## src/rtl/seg_dec_pkg.sv

```systemverilog
// Shared definitions for the multiplexed seven-segment scan decoder:
// FSM states, active-low glyph codes, special nibble codes and slot helpers.
package seg_dec_pkg;

    localparam int NUM_SLOTS = 4;

    // Nibble codes with special meaning on the decoded outputs
    localparam logic [3:0] CODE_ERR   = 4'hE;
    localparam logic [3:0] CODE_BLANK = 4'hF;

    // Anode pattern seen between digits while the scanner blanks the display
    localparam logic [3:0] ANODE_IDLE = 4'b1111;

    // Active-low glyphs, bit order {a,b,c,d,e,f,g} with a as MSB
    localparam logic [6:0] GLYPH_0     = 7'b0000001;
    localparam logic [6:0] GLYPH_1     = 7'b1001111;
    localparam logic [6:0] GLYPH_2     = 7'b0010010;
    localparam logic [6:0] GLYPH_3     = 7'b0000110;
    localparam logic [6:0] GLYPH_4     = 7'b1001100;
    localparam logic [6:0] GLYPH_5     = 7'b0100100;
    localparam logic [6:0] GLYPH_6     = 7'b0100000;
    localparam logic [6:0] GLYPH_7     = 7'b0001111;
    localparam logic [6:0] GLYPH_8     = 7'b0000000;
    localparam logic [6:0] GLYPH_9     = 7'b0000100;
    localparam logic [6:0] GLYPH_A     = 7'b0001000;
    localparam logic [6:0] GLYPH_B     = 7'b1100000;
    localparam logic [6:0] GLYPH_C     = 7'b0110001;
    localparam logic [6:0] GLYPH_D     = 7'b1000010;
    localparam logic [6:0] GLYPH_E     = 7'b0110000;
    localparam logic [6:0] GLYPH_F     = 7'b0111000;
    localparam logic [6:0] GLYPH_BLANK = 7'b1111111;

    typedef enum logic [1:0] {
        ST_SYNC,
        ST_COLLECT,
        ST_COMMIT
    } state_t;

    // Slot number selected by a single-low anode pattern (0 for anything else)
    function automatic logic [1:0] slot_index(input logic [3:0] anode);
        logic [1:0] idx;
        case (anode)
            4'b1110: idx = 2'd0;
            4'b1101: idx = 2'd1;
            4'b1011: idx = 2'd2;
            4'b0111: idx = 2'd3;
            default: idx = 2'd0;
        endcase
        return idx;
    endfunction

endpackage

```

## src/rtl/seg_scan_decoder_if.sv

```systemverilog
// Bundle of the sniffed display scan lines and the decoded frame outputs.
// master drives the scan lines, slave is the decoder.
interface seg_scan_decoder_if;

    logic [3:0] anode_active;
    logic [6:0] segments;
    logic       decimal;
    logic [3:0] digit0;
    logic [3:0] digit1;
    logic [3:0] digit2;
    logic [3:0] digit3;
    logic [3:0] dp;
    logic       frame_valid;
    logic       seg_err;
    logic       anode_err;

    modport master (
        output anode_active, segments, decimal,
        input  digit0, digit1, digit2, digit3, dp, frame_valid, seg_err, anode_err
    );

    modport slave (
        input  anode_active, segments, decimal,
        output digit0, digit1, digit2, digit3, dp, frame_valid, seg_err, anode_err
    );

endinterface

```

## src/rtl/seg_glyph_decode.sv

```systemverilog
// Combinational glyph-to-nibble decoder for active-low seven-segment codes.
// Macro SEG_DEC_HEX_EN: when defined, the hex letters A,b,C,d,E,F decode to
// 4'hA-4'hF; otherwise they are treated as unrecognised (4'hE, invalid).
module seg_glyph_decode
    import seg_dec_pkg::*;
(
    input  logic [6:0] segments,
    output logic [3:0] nibble,
    output logic       invalid
);

    // Map each recognised glyph to its nibble; everything else is an error code
    always_comb begin
        nibble  = CODE_ERR;
        invalid = 1'b0;
        case (segments)
            GLYPH_0:     nibble = 4'h0;
            GLYPH_1:     nibble = 4'h1;
            GLYPH_2:     nibble = 4'h2;
            GLYPH_3:     nibble = 4'h3;
            GLYPH_4:     nibble = 4'h4;
            GLYPH_5:     nibble = 4'h5;
            GLYPH_6:     nibble = 4'h6;
            GLYPH_7:     nibble = 4'h7;
            GLYPH_8:     nibble = 4'h8;
            GLYPH_9:     nibble = 4'h9;
            GLYPH_BLANK: nibble = CODE_BLANK;
`ifdef SEG_DEC_HEX_EN
            GLYPH_A:     nibble = 4'hA;
            GLYPH_B:     nibble = 4'hB;
            GLYPH_C:     nibble = 4'hC;
            GLYPH_D:     nibble = 4'hD;
            GLYPH_E:     nibble = 4'hE;
            GLYPH_F:     nibble = 4'hF;
`endif
            default: begin
                nibble  = CODE_ERR;
                invalid = 1'b1;
            end
        endcase
    end

endmodule

```

## src/rtl/seg_scan_decoder.sv

```systemverilog
// Recovers the four displayed digits from a sniffed, multiplexed
// seven-segment scan. Inputs are registered once, debounced by counting
// identical samples, then assembled slot 0..3 into a shadow frame that is
// committed atomically with a frame_valid pulse.
// Macro SEG_DEC_HEX_EN (in seg_glyph_decode) enables hex letter decoding.
module seg_scan_decoder
    import seg_dec_pkg::*;
#(
    parameter int SETTLE_CYCLES = 4,   // identical samples to accept a slot, 1..255
    parameter int DIGITS        = 4    // only 4 slots are supported
) (
    input  logic                clk,
    input  logic                reset,
    seg_scan_decoder_if.slave   bus
);

    localparam logic [7:0] SETTLE    = 8'(SETTLE_CYCLES);
    localparam logic [1:0] LAST_SLOT = 2'(DIGITS - 1);

    // Registered samples and their one-cycle-older copy for change detection
    logic [3:0] anode_reg, anode_prev_reg;
    logic [6:0] seg_reg, seg_prev_reg;
    logic       dec_reg, dec_prev_reg;

    logic [7:0] cnt_reg, cnt_next;
    logic       dwell_done_reg, dwell_done_next;

    logic [3:0] slot_hit;
    logic       one_low, anode_idle, anode_illegal, anode_changed, sample_changed;
    logic       dwell_done_eff, accept, illegal_edge;
    logic [1:0] slot;
    logic [3:0] glyph_nibble;
    logic       glyph_invalid;

    state_t     state_reg, state_next;
    logic [1:0] expected_reg, expected_next;
    logic [3:0] shadow_digit_reg [DIGITS];
    logic [3:0] shadow_digit_next [DIGITS];
    logic [3:0] shadow_dp_reg, shadow_dp_next;
    logic [3:0] digit_reg [DIGITS];
    logic [3:0] digit_next [DIGITS];
    logic [3:0] dp_reg, dp_next;
    logic       frame_valid_reg, frame_valid_next;
    logic       seg_err_reg, seg_err_next;
    logic       anode_err_reg, anode_err_next;

    // Capture the raw scan lines once, and keep the previous sample
    always_ff @(posedge clk) begin
        if (reset) begin
            anode_reg      <= ANODE_IDLE;
            seg_reg        <= GLYPH_BLANK;
            dec_reg        <= 1'b1;
            anode_prev_reg <= ANODE_IDLE;
            seg_prev_reg   <= GLYPH_BLANK;
            dec_prev_reg   <= 1'b1;
        end else begin
            anode_reg      <= bus.anode_active;
            seg_reg        <= bus.segments;
            dec_reg        <= bus.decimal;
            anode_prev_reg <= anode_reg;
            seg_prev_reg   <= seg_reg;
            dec_prev_reg   <= dec_reg;
        end
    end

    // One comparator per slot: slot k is selected when only bit k is low
    genvar gi;
    for (gi = 0; gi < DIGITS; gi++) begin : g_slot_hit
        assign slot_hit[gi] = (anode_reg == ~(4'b0001 << gi));
    end

    assign one_low        = |slot_hit;
    assign anode_idle     = (anode_reg == ANODE_IDLE);
    assign anode_illegal  = !anode_idle && !one_low;
    assign anode_changed  = (anode_reg != anode_prev_reg);
    assign sample_changed = ({anode_reg, seg_reg, dec_reg} !=
                             {anode_prev_reg, seg_prev_reg, dec_prev_reg});
    assign slot           = slot_index(anode_reg);
    // An illegal pattern is reported once when it appears, not every cycle
    assign illegal_edge   = anode_illegal && anode_changed;

    // Settle counter: blanking parks it at 0, any change restarts at 1.
    // A slot is accepted once per anode dwell, even if segments wobble later.
    always_comb begin
        if (anode_idle) begin
            cnt_next = 8'd0;
        end else if (sample_changed) begin
            cnt_next = 8'd1;
        end else if (cnt_reg != 8'hFF) begin
            cnt_next = cnt_reg + 8'd1;
        end else begin
            cnt_next = cnt_reg;
        end
        dwell_done_eff  = anode_changed ? 1'b0 : dwell_done_reg;
        // accept needs a single low anode bit, so it never coincides with an
        // illegal pattern; the error path always takes precedence below.
        accept          = one_low && (cnt_next == SETTLE) && !dwell_done_eff;
        dwell_done_next = anode_idle ? 1'b0 : (dwell_done_eff | accept);
    end

    // Settle counter and dwell flag registers
    always_ff @(posedge clk) begin
        if (reset) begin
            cnt_reg        <= 8'd0;
            dwell_done_reg <= 1'b0;
        end else begin
            cnt_reg        <= cnt_next;
            dwell_done_reg <= dwell_done_next;
        end
    end

    seg_glyph_decode u_glyph_decode (
        .segments (seg_reg),
        .nibble   (glyph_nibble),
        .invalid  (glyph_invalid)
    );

    // Frame assembly FSM: next state, shadow updates, commit and error pulses
    always_comb begin
        state_next        = state_reg;
        expected_next     = expected_reg;
        shadow_digit_next = shadow_digit_reg;
        shadow_dp_next    = shadow_dp_reg;
        digit_next        = digit_reg;
        dp_next           = dp_reg;
        frame_valid_next  = 1'b0;
        seg_err_next      = seg_err_reg;
        anode_err_next    = 1'b0;

        if (accept && glyph_invalid) begin
            seg_err_next = 1'b1;
        end

        case (state_reg)
            ST_SYNC: begin
                if (illegal_edge) begin
                    anode_err_next = 1'b1;
                end else if (accept && slot == 2'd0) begin
                    shadow_digit_next[0] = glyph_nibble;
                    shadow_dp_next[0]    = ~dec_reg;
                    expected_next        = 2'd1;
                    state_next           = ST_COLLECT;
                end
            end
            ST_COLLECT: begin
                if (illegal_edge) begin
                    anode_err_next = 1'b1;
                    state_next     = ST_SYNC;
                end else if (accept) begin
                    if (slot == expected_reg) begin
                        shadow_digit_next[slot] = glyph_nibble;
                        shadow_dp_next[slot]    = ~dec_reg;
                        if (expected_reg == LAST_SLOT) begin
                            state_next = ST_COMMIT;
                        end else begin
                            expected_next = expected_reg + 2'd1;
                        end
                    end else begin
                        anode_err_next = 1'b1;
                        state_next     = ST_SYNC;
                    end
                end
            end
            ST_COMMIT: begin
                // The completed frame is always published; a slot-0 accept
                // arriving in this same cycle starts the next frame directly.
                digit_next       = shadow_digit_reg;
                dp_next          = shadow_dp_reg;
                frame_valid_next = 1'b1;
                expected_next    = 2'd0;
                state_next       = ST_COLLECT;
                if (illegal_edge) begin
                    anode_err_next = 1'b1;
                    state_next     = ST_SYNC;
                end else if (accept) begin
                    if (slot == 2'd0) begin
                        shadow_digit_next[0] = glyph_nibble;
                        shadow_dp_next[0]    = ~dec_reg;
                        expected_next        = 2'd1;
                    end else begin
                        anode_err_next = 1'b1;
                        state_next     = ST_SYNC;
                    end
                end
            end
            default: begin
                state_next = ST_SYNC;
            end
        endcase
    end

    // FSM, shadow frame and output registers
    always_ff @(posedge clk) begin
        if (reset) begin
            state_reg       <= ST_SYNC;
            expected_reg    <= 2'd0;
            shadow_dp_reg   <= 4'b0000;
            dp_reg          <= 4'b0000;
            frame_valid_reg <= 1'b0;
            seg_err_reg     <= 1'b0;
            anode_err_reg   <= 1'b0;
            for (int i = 0; i < DIGITS; i++) begin
                shadow_digit_reg[i] <= CODE_BLANK;
                digit_reg[i]        <= CODE_BLANK;
            end
        end else begin
            state_reg        <= state_next;
            expected_reg     <= expected_next;
            shadow_digit_reg <= shadow_digit_next;
            shadow_dp_reg    <= shadow_dp_next;
            digit_reg        <= digit_next;
            dp_reg           <= dp_next;
            frame_valid_reg  <= frame_valid_next;
            seg_err_reg      <= seg_err_next;
            anode_err_reg    <= anode_err_next;
        end
    end

    assign bus.digit0      = digit_reg[0];
    assign bus.digit1      = digit_reg[1];
    assign bus.digit2      = digit_reg[2];
    assign bus.digit3      = digit_reg[3];
    assign bus.dp          = dp_reg;
    assign bus.frame_valid = frame_valid_reg;
    assign bus.seg_err     = seg_err_reg;
    assign bus.anode_err   = anode_err_reg;

endmodule

```

## src/flat_wrapper.sv

```systemverilog
// flat-port wrapper written by rule: the top's interface ports become plain ports
module seg_scan_decoder_flat import seg_dec_pkg::*;
#(
    parameter int SETTLE_CYCLES = 4,                                                
    parameter int DIGITS        = 4                                 
)
  (clk, reset, bus_anode_active, bus_segments, bus_decimal, bus_digit0, bus_digit1, bus_digit2, bus_digit3, bus_dp, bus_frame_valid, bus_seg_err, bus_anode_err);
  seg_scan_decoder_if bus_i ();
  input  logic clk;
  input  logic reset;
  input wire logic [$bits(bus_i.anode_active)-1:0] bus_anode_active;
  input wire logic [$bits(bus_i.segments)-1:0] bus_segments;
  input wire logic [$bits(bus_i.decimal)-1:0] bus_decimal;
  output wire logic [$bits(bus_i.digit0)-1:0] bus_digit0;
  output wire logic [$bits(bus_i.digit1)-1:0] bus_digit1;
  output wire logic [$bits(bus_i.digit2)-1:0] bus_digit2;
  output wire logic [$bits(bus_i.digit3)-1:0] bus_digit3;
  output wire logic [$bits(bus_i.dp)-1:0] bus_dp;
  output wire logic [$bits(bus_i.frame_valid)-1:0] bus_frame_valid;
  output wire logic [$bits(bus_i.seg_err)-1:0] bus_seg_err;
  output wire logic [$bits(bus_i.anode_err)-1:0] bus_anode_err;
  assign bus_i.anode_active = bus_anode_active;
  assign bus_i.segments = bus_segments;
  assign bus_i.decimal = bus_decimal;
  assign bus_digit0 = bus_i.digit0;
  assign bus_digit1 = bus_i.digit1;
  assign bus_digit2 = bus_i.digit2;
  assign bus_digit3 = bus_i.digit3;
  assign bus_dp = bus_i.dp;
  assign bus_frame_valid = bus_i.frame_valid;
  assign bus_seg_err = bus_i.seg_err;
  assign bus_anode_err = bus_i.anode_err;
  seg_scan_decoder #(.SETTLE_CYCLES(SETTLE_CYCLES), .DIGITS(DIGITS)) u_core (.clk(clk), .reset(reset), .bus(bus_i));
endmodule
```

## config.mk

```make
export PLATFORM = asap7
export DESIGN_NAME = seg_scan_decoder_flat
export DESIGN_NICKNAME = d
export VERILOG_FILES = /design/src/rtl/seg_dec_pkg.sv /design/src/rtl/seg_scan_decoder_if.sv /design/src/rtl/seg_glyph_decode.sv /design/src/rtl/seg_scan_decoder.sv /design/src/flat_wrapper.sv
export SDC_FILE = /design/constraint.sdc
export NUM_CORES = 1
export LEC_CHECK = 0
export BUFFER_PORTS_ARGS = -buffer_cell BUFx2_ASAP7_75t_R
export CELL_PAD_IN_SITES_DETAIL_PLACEMENT = 1
export CELL_PAD_IN_SITES_GLOBAL_PLACEMENT = 1
export CORE_MARGIN = 1.5
export CORE_UTILIZATION = 48
export CORNER = WC
export DETAILED_ROUTE_END_ITERATION = 12
export GPL_TIMING_DRIVEN = 0
export PLACE_DENSITY_LB_ADDON = 0.1
export SLEW_MARGIN = 20
export SYNTH_ARGS = -nofsm -noshare
export SYNTH_HDL_FRONTEND = slang
export SYNTH_SLANG_ARGS = --single-unit
```

## constraint.sdc

```tcl
# times in ps, capacitances in fF
create_clock -name clk -period 740 [get_ports clk]
set_input_delay 0 -clock clk [delete_from_list [all_inputs] [get_ports clk]]
set_output_delay 0 -clock clk [all_outputs]
set_load 3 [all_outputs]
```

==> results of run 1 <==
==> cell type report <==
| class | count | area (um^2) |
|---|---|---|
| flip-flops and latches | 80 | 23.3 |
| inverters | 57 | 2.49 |
| repair buffers | 73 | 5.32 |
| plain buffers | 41 | 3.37 |
| clock inverters | 2 | 0.146 |
| fillers | 861 | 50.6 |
| clock buffers | 14 | 2.08 |
| well taps | 80 | 2.33 |
| multi-input cells | 278 | 29.3 |
==> worst max-delay path, cell delays in order (launching register included) <==
cell and delay, ps:
DFFHQNx1 114, OR4x1 92, OR3x1 59, AO221x1 49, OR5x1 70, BUFx6f 36, OR2x2 35, OA211x2 51
AO32x1 48, BUFx3 27
==> kinds of logic after synthesis <==
kind of cell	Yosys count	share of synthesized area (%)
and+or+nand+nor	152	24.9
DFF	80	39.9
buffers and inverters	98	10.0
adders and majority gates	1	0.224
AOI/OAI and AO/OA	106	19.7
xor gates and xnor gates	19	5.23
==> layout by cell type, fill, tap and decap left out, drive strengths merged, types with 11 or more instances in the layout <==
cell type / n
AND3: 12
AO21: 37
BUF: 128
DFFHQN: 80
INV: 59
NAND2: 33
NOR2: 13
OA21: 32
OA211: 12
OR2: 18
OR3: 38
OR4: 11
XOR2: 13
==> path summary, 6_finish.rpt <==
kind                         endpoint  slack (ps)  cells after the start
setup / recovery  u_core.state_reg[0]         154                      9
hold / removal      u_core.cnt_reg[5]          13                      5
hold reg to reg     u_core.cnt_reg[3]          98                      1
setup reg to reg  u_core.state_reg[0]         154                      9
==> power by group <==
group	leakage [nW]	switching, mW	total [mW]	internal [mW]
clock	41.5	0.0346	0.0783	0.0437
sequential	247	0.000929	0.102	0.101
combinational	596	0.0105	0.0223	0.0112
total	885	0.0460	0.203	0.156
==> per-layer routing <==
| metal | share of wire [%] | wire [um] | vias to the layer above | track usage, % |
|---|---|---|---|---|
| M1 | - | - | 1680 | - |
| M2 | 42 | 457 | 2189 | 15.5 |
| M3 | 51 | 556 | 124 | 14.8 |
| M4 | 6.2 | 68 | 21 | 2.49 |
| M5 | 1.6 | 18 | 0 | 1.54 |
| M6 | 0 | 0 | 0 | 0 |
| M7 | 0 | 0 | - | 0 |
==> repair_timing <==
action / 4_1_cts / 5_1_grt
endpoints found under the hold margin: 16 / 0
endpoints found under the setup margin: 0 / 0
hold buffers: 37 / 0
==> through the flow <==
stage	cells	util (%)	setup slack, ps	power [mW]
after floorplan	456	-	183	0.123
after global placement	572	53.3	165	0.126
after detailed placement	572	53.3	164	0.126
after CTS	625	57.5	155	0.204
after global routing	625	57.5	135	0.208
final	625	57.5	154	0.203
==> summary.md, run 1 <==
| Metric | Value |
|---|---|
| Outcome | finished, final reports clean |
| Synth top area cells | DFFHQNx1 (40%), OR3x1 (5.7%), OA21x2 (5.6%), AO21x1 (5.5%), NAND2x1 (4.9%) |
| Clock sink total | 80 |
| Clk pin slew, worst setup/hold paths | about 37 ps |
| HPWL after DPL | 813 um |
| Die Y | 14.0 um |
| Deepest clock path buffer count | 2 |
| Seq/Total Area, Yosys | approximately two fifths |
| Most frequent cell after synthesis | DFFHQNx1 |
| CORE AREA | roughly 120 um^2 |
| Ys Warns | 1 |
| Root Buffer | BUFx4 |
| FF-to-FF Start | u_core.cnt_reg[2] |
| CP required | about 830 ps |
| Max Freq | 1710 MHz |
| Vias in the first global route | between 3,000 and 4,000 |
| Final period demand of the worst path | 586 ps |
| H-tree depth | 3 |
| Top post-synthesis cells by count | DFFHQNx1 (80), INVx1 (57), OR3x1 (38) |
| Final wirelength | 1100 um |
| Diode count | 0 |
| Leak pwr | just under 900 nW |
| Inserted Clock Buffers | 9 |
| Starting Density | about half |
| Full die area | between 150 and 200 um^2 |
| Row count | 40 |
| Max-Cap Viols | 0 |
| CP max FO | 7 |
| Congestion Overflow GR | 0 |
| Dominant synthesized flop cell | DFFHQNx1 |
| Mean post-synth cell area | 0.128 um^2 |
| Via count | ~4,000 |
| Critical Path AT | ~680 ps |
| CP startpoint kind | register |
| Synth area leader | DFFHQNx1 |
| Worst hold-check path type | in -> reg |
| Seq cells post-synth | 80 |
| # port buffers | 36 |
| Max reg flops | 16 |
| CP Class | reg -> reg |
| Max Slew Vio Count | 0 |
| Clk_skew | a little under 7 ps |
| Area share of the largest cell type after synthesis | around two fifths |
| Post-detailed-route via-to-cell ratio | between 6 and 7 |
| Pin count of the biggest net entering global routing | 14 |
| Routed length per placed instance | roughly 1.8 um |
| Io pins | 37 |
| Die W | approximately 14 um |
| Total Neg Setup Slack | 0 ps |
| Worst-Margin Slew | between 150 and 200 ps |
| Cells after Synth | 456 |
| Gp weighted congestion | between 0.5 and 0.6 |
| Total nets after synthesis | 470 |
| GRT Util Overall | 7.08% |
| Antenna-violating nets left | 0 |
| Remaining DRCs | 0 |
| CP Capture Type | register |
| Nets | between 500 and 600 |
| Period utilisation layout | between 70% and 80% |
| Power Density | 2970 nW/um^2 |
| Cell area after synthesis | between 50 and 60 um^2 |
| Layout cell share with drive strength beyond 1 | 40.9% |
| Final Hold Fails | 0 |
| RSZ-0062 raised after global routing | false |
| CTS tree | done |
| Hold Startpoint | reset |
| P&R area growth vs syn | 16.9% |
| Initial DRC Count | 60 |
| Final setup violation count | 0 |
| Resized cells post-CTS | 0 |
| Ys async rst share | 0% |
| First-pass detailed-route iteration total | 3 |
| Max-slew headroom at the worst pin | 48.1% |
| Postcts setup bufs | 0 |
| Worst hold slack | between 10 and 15 ps |
| First-pass GRT wire length | approximately 1800 um |
| Post-synth cell types | 36 |
| Cell Area, Placed | 63.5 um^2 |
| Worst skew pair latency | between 90 and 100 ps |
| Max IR drop VDD | 1.62 mV |
| Final instance area | 68.4 um^2 |
| Worst Setup SP | u_core.cnt_reg[2] |
Power figures use the tool's default switching activity.
==> run 2, diff against run 1 <==
==> constraint.sdc (replaced) <==
# times in ps, capacitances in fF
create_clock -name clk -period 580 [get_ports clk]
set_input_delay 0 -clock clk [delete_from_list [all_inputs] [get_ports clk]]
set_output_delay 0 -clock clk [all_outputs]
set_load 3 [all_outputs]
==> summary.md, run 2 (synthesized netlist as in run 1, its figures left out) <==
| Metric | Value |
|---|---|
| Crit path largest cell delay | roughly 86 ps |
| Most common cell after layout, fill and taps aside | BUFx2 |
| Final instance area | just under 70 um^2 |
| Starting Density | 49.2% |
| Most used cell, CP | BUFx6f |
| Diode count | 0 |
| Worst hold slack | 13.8 ps |
| Worst-Margin Slew | slightly above 90 ps |
| Remaining DRCs | 0 |
| CP max FO | 7 |
| Congestion Overflow GR | 0 |
| Full die area | around 200 um^2 |
| Worst skew pair latency | roughly 94 ps |
| P&R area growth vs syn | 18.8% |
| Power Density | approximately 3700 nW/um^2 |
| M3 wire length | between 500 and 600 um |
| Vias in the first global route | slightly below 4,000 |
| CTS tree | done |
| Final cell count without fillers | roughly 640 |
| Pin count of the biggest net entering global routing | 14 |
| CP Capture Type | register |
| Inserted Clock Buffers | 9 |
| Post-detailed-route via-to-cell ratio | about 6.3 |
| Nets | approximately 570 |
| Max-slew headroom at the worst pin | between 70% and 80% |
| Leak pwr | between 900 and 1000 nW |
| Final period demand of the worst path | approximately 570 ps |
| CP Class | reg -> reg |
| Antenna-violating nets left | 0 |
| Die Y | 14.0 um |
| Final Hold Fails | 0 |
| Worst hold-check path type | in -> reg |
| Max IR drop VDD | between 2 and 2.5 mV |
| Outcome | finished, final reports clean |
| Via count | approximately 4,000 |
| First-pass GRT wire length | 1830 um |
| First-pass detailed-route iteration total | 3 |
| DRT M2 WL | between 400 and 500 um |
| GRT Util Overall | between 7 and 8% |
| Placed Cells incl. Taps | approximately 570 |
| Max-Cap Viols | 0 |
| Deepest clock path buffer count | 2 |
| HPWL after DPL | approximately 800 um |
| Row count | 40 |
| Io pins | 37 |
| Max Freq | 1760 MHz |
| CP required | ~660 ps |
| Clk pin slew, worst setup/hold paths | around 38 ps |
| RSZ-0062 raised after global routing | true |
| Root Buffer | BUFx4 |
| Dpl ws | ~3.7 ps |
| Highest routed metal layer | M5 |
| Initial DRC Count | a little under 60 |
| FF-to-FF setup slack | around 12 ps |
| Clock sink total | 80 |
| Max reg flops | 16 |
| Total power | between 200 and 300 uW |
| M4 Routed Length | between 70 and 80 um |
| Slowest-stage cell, CP | DFFHQNx1 |
| CP Cell Sequence | BUFx6f, OR4x1, OR3x1, AO221x1, OR5x1, BUFx6f, OR2x4, AOI21x1, OA211x2, BUFx2 |
| # port buffers | 36 |
| Final setup violation count | 0 |
| Die W | 14.0 um |
| Cell Area, Placed | between 60 and 70 um^2 |
| Gp weighted congestion | roughly 0.53 |
| Max Slew Vio Count | 0 |
| Critical Path AT | between 600 and 700 ps |
| Worst setup margin | roughly 12 ps |
| Period utilisation layout | a little over nine tenths |
| Layout cell share with drive strength beyond 1 | 42.5% |
| CORE AREA | between 100 and 150 um^2 |
| CP startpoint kind | register |
| Most frequent cells in the layout | BUFx2 (116), DFFHQNx1 (80), INVx1 (57) |
| Final wirelength | 1120 um |
| Routed length per placed instance | approximately 1.8 um |
| H-tree depth | 3 |
| Clk_skew | 6.85 ps |
-- run 2: cell type report --
class                   instances  area, um^2
fillers                       868        49.5
multi-input cells             278        29.5
flip-flops and latches         80        23.3
repair buffers                 87        6.36
plain buffers                  40        3.30
inverters                      57        2.49
well taps                      80        2.33
clock buffers                  14        2.08
clock inverters                 2       0.146
-- run 2: timing repair --
item	in CTS	in global routing
resized for setup	1	1
setup buffers	1	13
endpoints found under the setup margin	3	2
endpoints found under the hold margin	16	0
hold buffers	37	0
pin swaps	0	3
-- run 2: routing by layer --
metal	vias up	track usage (%)
M1	1705	-
M2	2150	15.5
M3	142	14.9
M4	20	2.49
M5	0	1.54
M6	0	0
M7	-	0
-- run 2: report_power, final --
part | total [mW] | leakage (nW) | switching, mW | internal, mW
combinational | 0.0295 | 613 | 0.0138 | 0.0151
clock | 0.100 | 41.5 | 0.0442 | 0.0558
sequential | 0.131 | 247 | 0.00111 | 0.129
total | 0.260 | 901 | 0.0591 | 0.200
-- run 2: path summary, 6_finish.rpt --
kind              cells after the start         startpoint                endpoint
hold / removal                        5              reset       u_core.cnt_reg[5]
setup reg to reg                     10  u_core.cnt_reg[0]  u_core.expected_reg[1]
setup / recovery                     10  u_core.cnt_reg[0]  u_core.expected_reg[1]
hold reg to reg                       1  u_core.cnt_reg[3]       u_core.cnt_reg[3]
-- run 2: worst max-delay path, delay by kind of cell (launching register included) --
| family | cells | cell delay (ps) |
|---|---|---|
| compound gates | 3 | 112 |
| buf+inv | 3 | 96 |
| flops | 1 | 86 |
| simple gates | 4 | 259 |
-- run 2: stage by stage --
stage	util, %	TNS [ps]
after floorplan	-	0
after global placement	53.3	0
after detailed placement	53.3	0
after CTS	57.7	0
after global routing	58.4	-2.94
final	58.4	0
==> run 3, diff against run 2 <==
--- a/config.mk
+++ b/config.mk
@@ -9,7 +9,7 @@
 export CELL_PAD_IN_SITES_DETAIL_PLACEMENT = 1
 export CELL_PAD_IN_SITES_GLOBAL_PLACEMENT = 1
 export CORE_MARGIN = 1.5
-export CORE_UTILIZATION = 48
+export CORE_UTILIZATION = 45
 export CORNER = WC
 export DETAILED_ROUTE_END_ITERATION = 12
 export GPL_TIMING_DRIVEN = 0
@@ -17,4 +17,6 @@
 export SLEW_MARGIN = 20
 export SYNTH_ARGS = -nofsm -noshare
 export SYNTH_HDL_FRONTEND = slang
+export SYNTH_HIERARCHICAL = 1
+export SYNTH_MINIMUM_KEEP_SIZE = 0
 export SYNTH_SLANG_ARGS = --single-unit
==> summary.md, run 3 <==
| Metric | Value |
|---|---|
| CP Cell Sequence | BUFx3, XNOR2x2, AND4x2, AO221x1, OR5x1, BUFx6f, OR4x1, BUFx6f, NAND2x1, OA211x2, BUFx6f |
| RSZ-0062 raised after global routing | true |
| Max IR drop VDD | 1.70 mV |
| Final setup violation count | 0 |
| # port buffers | 36 |
| Worst-Margin Slew | 96.7 ps |
| Ys Warns | 34 |
| Cells after Synth | a little under 500 |
| Final instance area | 72.3 um^2 |
| Max Slew Vio Count | 0 |
| FF-to-FF Start | u_core/anode_reg[1] |
| Fillers | approximately 960 |
| Gp weighted congestion | roughly 0.54 |
| Reg area | roughly 23 um^2 |
| Total Neg Setup Slack | 0 ps |
| Critical path's top delay family | simple AND/OR/NAND/NOR gates |
| Hold Startpoint | bus_segments[0] |
| Leak pwr | a little under 1000 nW |
| Top post-synthesis cells by count | DFFHQNx1 (80), NAND2x1 (59), AO21x1 (55), INVx1 (55), OR2x2 (31) |
| Diode count | 0 |
| M4 Routed Length | about 50 um |
| Power Density | about 3500 nW/um^2 |
| Multi-input gate area | 31.5 um^2 |
| H-tree depth | 3 |
| Placed Cells incl. Taps | ~600 |
| Most common cell after layout, fill and taps aside | BUFx2 |
| Synth area leader | DFFHQNx1 |
| Inserted Clock Buffers | 9 |
| CP startpoint kind | register |
| GRT Util Overall | under 10% |
| Cell area after synthesis | approximately 60 um^2 |
| Most frequent cells in the layout | BUFx2 (107), DFFHQNx1 (80), NAND2x1 (59) |
| Period utilisation layout | a little over nine tenths |
| Seq cells post-synth | 80 |
| HPWL after DPL | 853 um |
| M3 wire length | about 600 um |
| Worst skew pair latency | 94 ps |
| Io pins | 37 |
| Crit path largest cell delay | slightly above 90 ps |
| Max reg flops | 16 |
| Max-Cap Viols | 0 |
| Dominant synthesized flop cell | DFFHQNx1 |
| Synth top area cells | DFFHQNx1 (39%), NAND2x1 (8.5%), AO21x1 (8.0%), OR2x2 (4.5%), INVx1 (4.0%) |
| Deepest clock path buffer count | 2 |
| Starting Density | 46.1% |
| Antenna-violating nets left | 0 |
| Routed length per placed instance | about 1.8 um |
| Highest routed metal layer | M5 |
| Congestion Overflow GR | 0 |
| Ys async rst share | 0% |
| Total power | ~250 uW |
| DRT M2 WL | roughly 530 um |
| Area share of the largest cell type after synthesis | between 30% and 40% |
| CTS tree | done |
| CP required | between 600 and 700 ps |
| Most frequent cell after synthesis | DFFHQNx1 |
| Cell Area, Placed | roughly 66 um^2 |
| Clk pin slew, worst setup/hold paths | 38 ps |
| Buf+Inv Stages, Crit Path | 4 |
| Die W | 14.6 um |
| Remaining DRCs | 0 |
| Final period demand of the worst path | approximately 570 ps |
| First-pass detailed-route iteration total | 4 |
| Final Util | around 55% |
| P&R area growth vs syn | 19.6% |
| Initial DRC Count | between 70 and 80 |
| Row count | between 40 and 50 |
| Post-synth cell types | 36 |
| Max-slew headroom at the worst pin | between 60% and 70% |
| Max Freq | around 1800 MHz |
| Worst hold-check path type | in -> reg |
| Vias in the first global route | 4,172 |
| Outcome | finished, final reports clean |
| CP max FO | 6 |
| First-pass GRT wire length | slightly below 2000 um |
| Via count | around 4,300 |
| Pin count of the biggest net entering global routing | 15 |
| Root Buffer | BUFx4 |
| Final Hold Fails | 0 |
| Full die area | between 200 and 250 um^2 |
| Clk_skew | between 6 and 7 ps |
| Critical Path AT | roughly 650 ps |
| CORE AREA | 131 um^2 |
| CP Class | reg -> reg |
| Seq/Total Area, Yosys | 38.6% |
| Die Y | roughly 15 um |
| Most used cell, CP | BUFx6f |
| Nets | between 500 and 600 |
| Slowest-stage cell, CP | DFFHQNx1 |
| Post-detailed-route via-to-cell ratio | about 6.3 |
| Final cell count without fillers | just under 700 |
| Final wirelength | about 1200 um |
| Clock sink total | 80 |
| Mean post-synth cell area | 0.126 um^2 |
| Layout cell share with drive strength beyond 1 | about two fifths |
| Total nets after synthesis | roughly 500 |
| Worst Setup SP | u_core/anode_reg[1] |
| CP Capture Type | register |
## run 3: changes by cell type after synthesis, sizes merged, moves of 6 or more
cell / delta
OR2: +13
NAND2: +26
XNOR2: +8
OR5: +6
AO21: +22
OA21: -17
OR3: -14
## run 3: repair_timing
| item | in CTS | in global routing |
|---|---|---|
| resized for setup | 6 | 4 |
| cloned | 0 | 0 |
| setup buffers | 10 | 8 |
| endpoints found under the hold margin | 32 | 0 |
| setup endpoints to repair | 18 | 10 |
| pin swaps | 1 | 2 |
| hold buffers | 38 | 0 |
## run 3: worst register-to-register path, stage by stage, from the launching register on
cell      delay (ps)
DFFHQNx1          92
BUFx3             39
XNOR2x2           53
AND4x2            35
AO221x1           50
OR5x1             74
BUFx6f            34
OR4x1             62
BUFx6f            36
NAND2x1           13
OA211x2           43
BUFx6f            24
## run 3: area by class of cell
class	instances	share of cell area (%)
Clock inverter	4	0.545
Buffer	37	4.96
Multi-Input combinational cell	309	43.6
Sequential cell	80	32.3
Inverter	55	3.33
Clock buffer	12	2.26
Timing Repair Buffer	92	9.68
Tap cell	84	3.39
## run 3: metal layers
| layer | global-route usage, % | vias to the layer above |
|---|---|---|
| M1 | - | 1794 |
| M2 | 15.9 | 2344 |
| M5 | 2.01 | 0 |
| M6 | 0 | 0 |
| M4 | 1.95 | 22 |
| M7 | 0 | - |
| M3 | 14.9 | 112 |
## run 3: kinds of logic (layout without fill, tap and decap cells)
group,Yosys count,in the layout,share of synthesized area [%]
AOI/OAI and AO/OA,99,99,16.9
xor gates and xnor gates,22,22,5.84
adders and majority gates,1,1,0.217
and+or+nand+nor,187,187,28.8
DFF,80,80,38.6
buffers and inverters,92,200,9.62
## run 3: path summary, 6_finish.rpt
check,endpoint,slack (ps),depth (start not counted)
max,u_core/shadow_dp_reg[1],9,11
max reg2reg,u_core/shadow_dp_reg[1],9,11
min,u_core/seg_reg[0],17,5
min reg2reg,u_core/seg_prev_reg[6],79,1
## run 3: stage by stage
| stage | setup slack [ps] | hold slack, ps |
|---|---|---|
| after CTS | 4.90 | 11.4 |
| after global routing | -5.92 | 10.3 |
| after global placement | -42.9 | 41.2 |
| final | 8.81 | 16.8 |
| after detailed placement | -46.1 | 41.5 |
| after floorplan | -11.8 | 16.4 |
## run 3: power breakdown
part | leakage [nW] | internal (mW) | switching [mW]
registers | 247 | 0.129 | 0.00162
logic | 684 | 0.0155 | 0.0139
clock network | 36.7 | 0.0457 | 0.0469
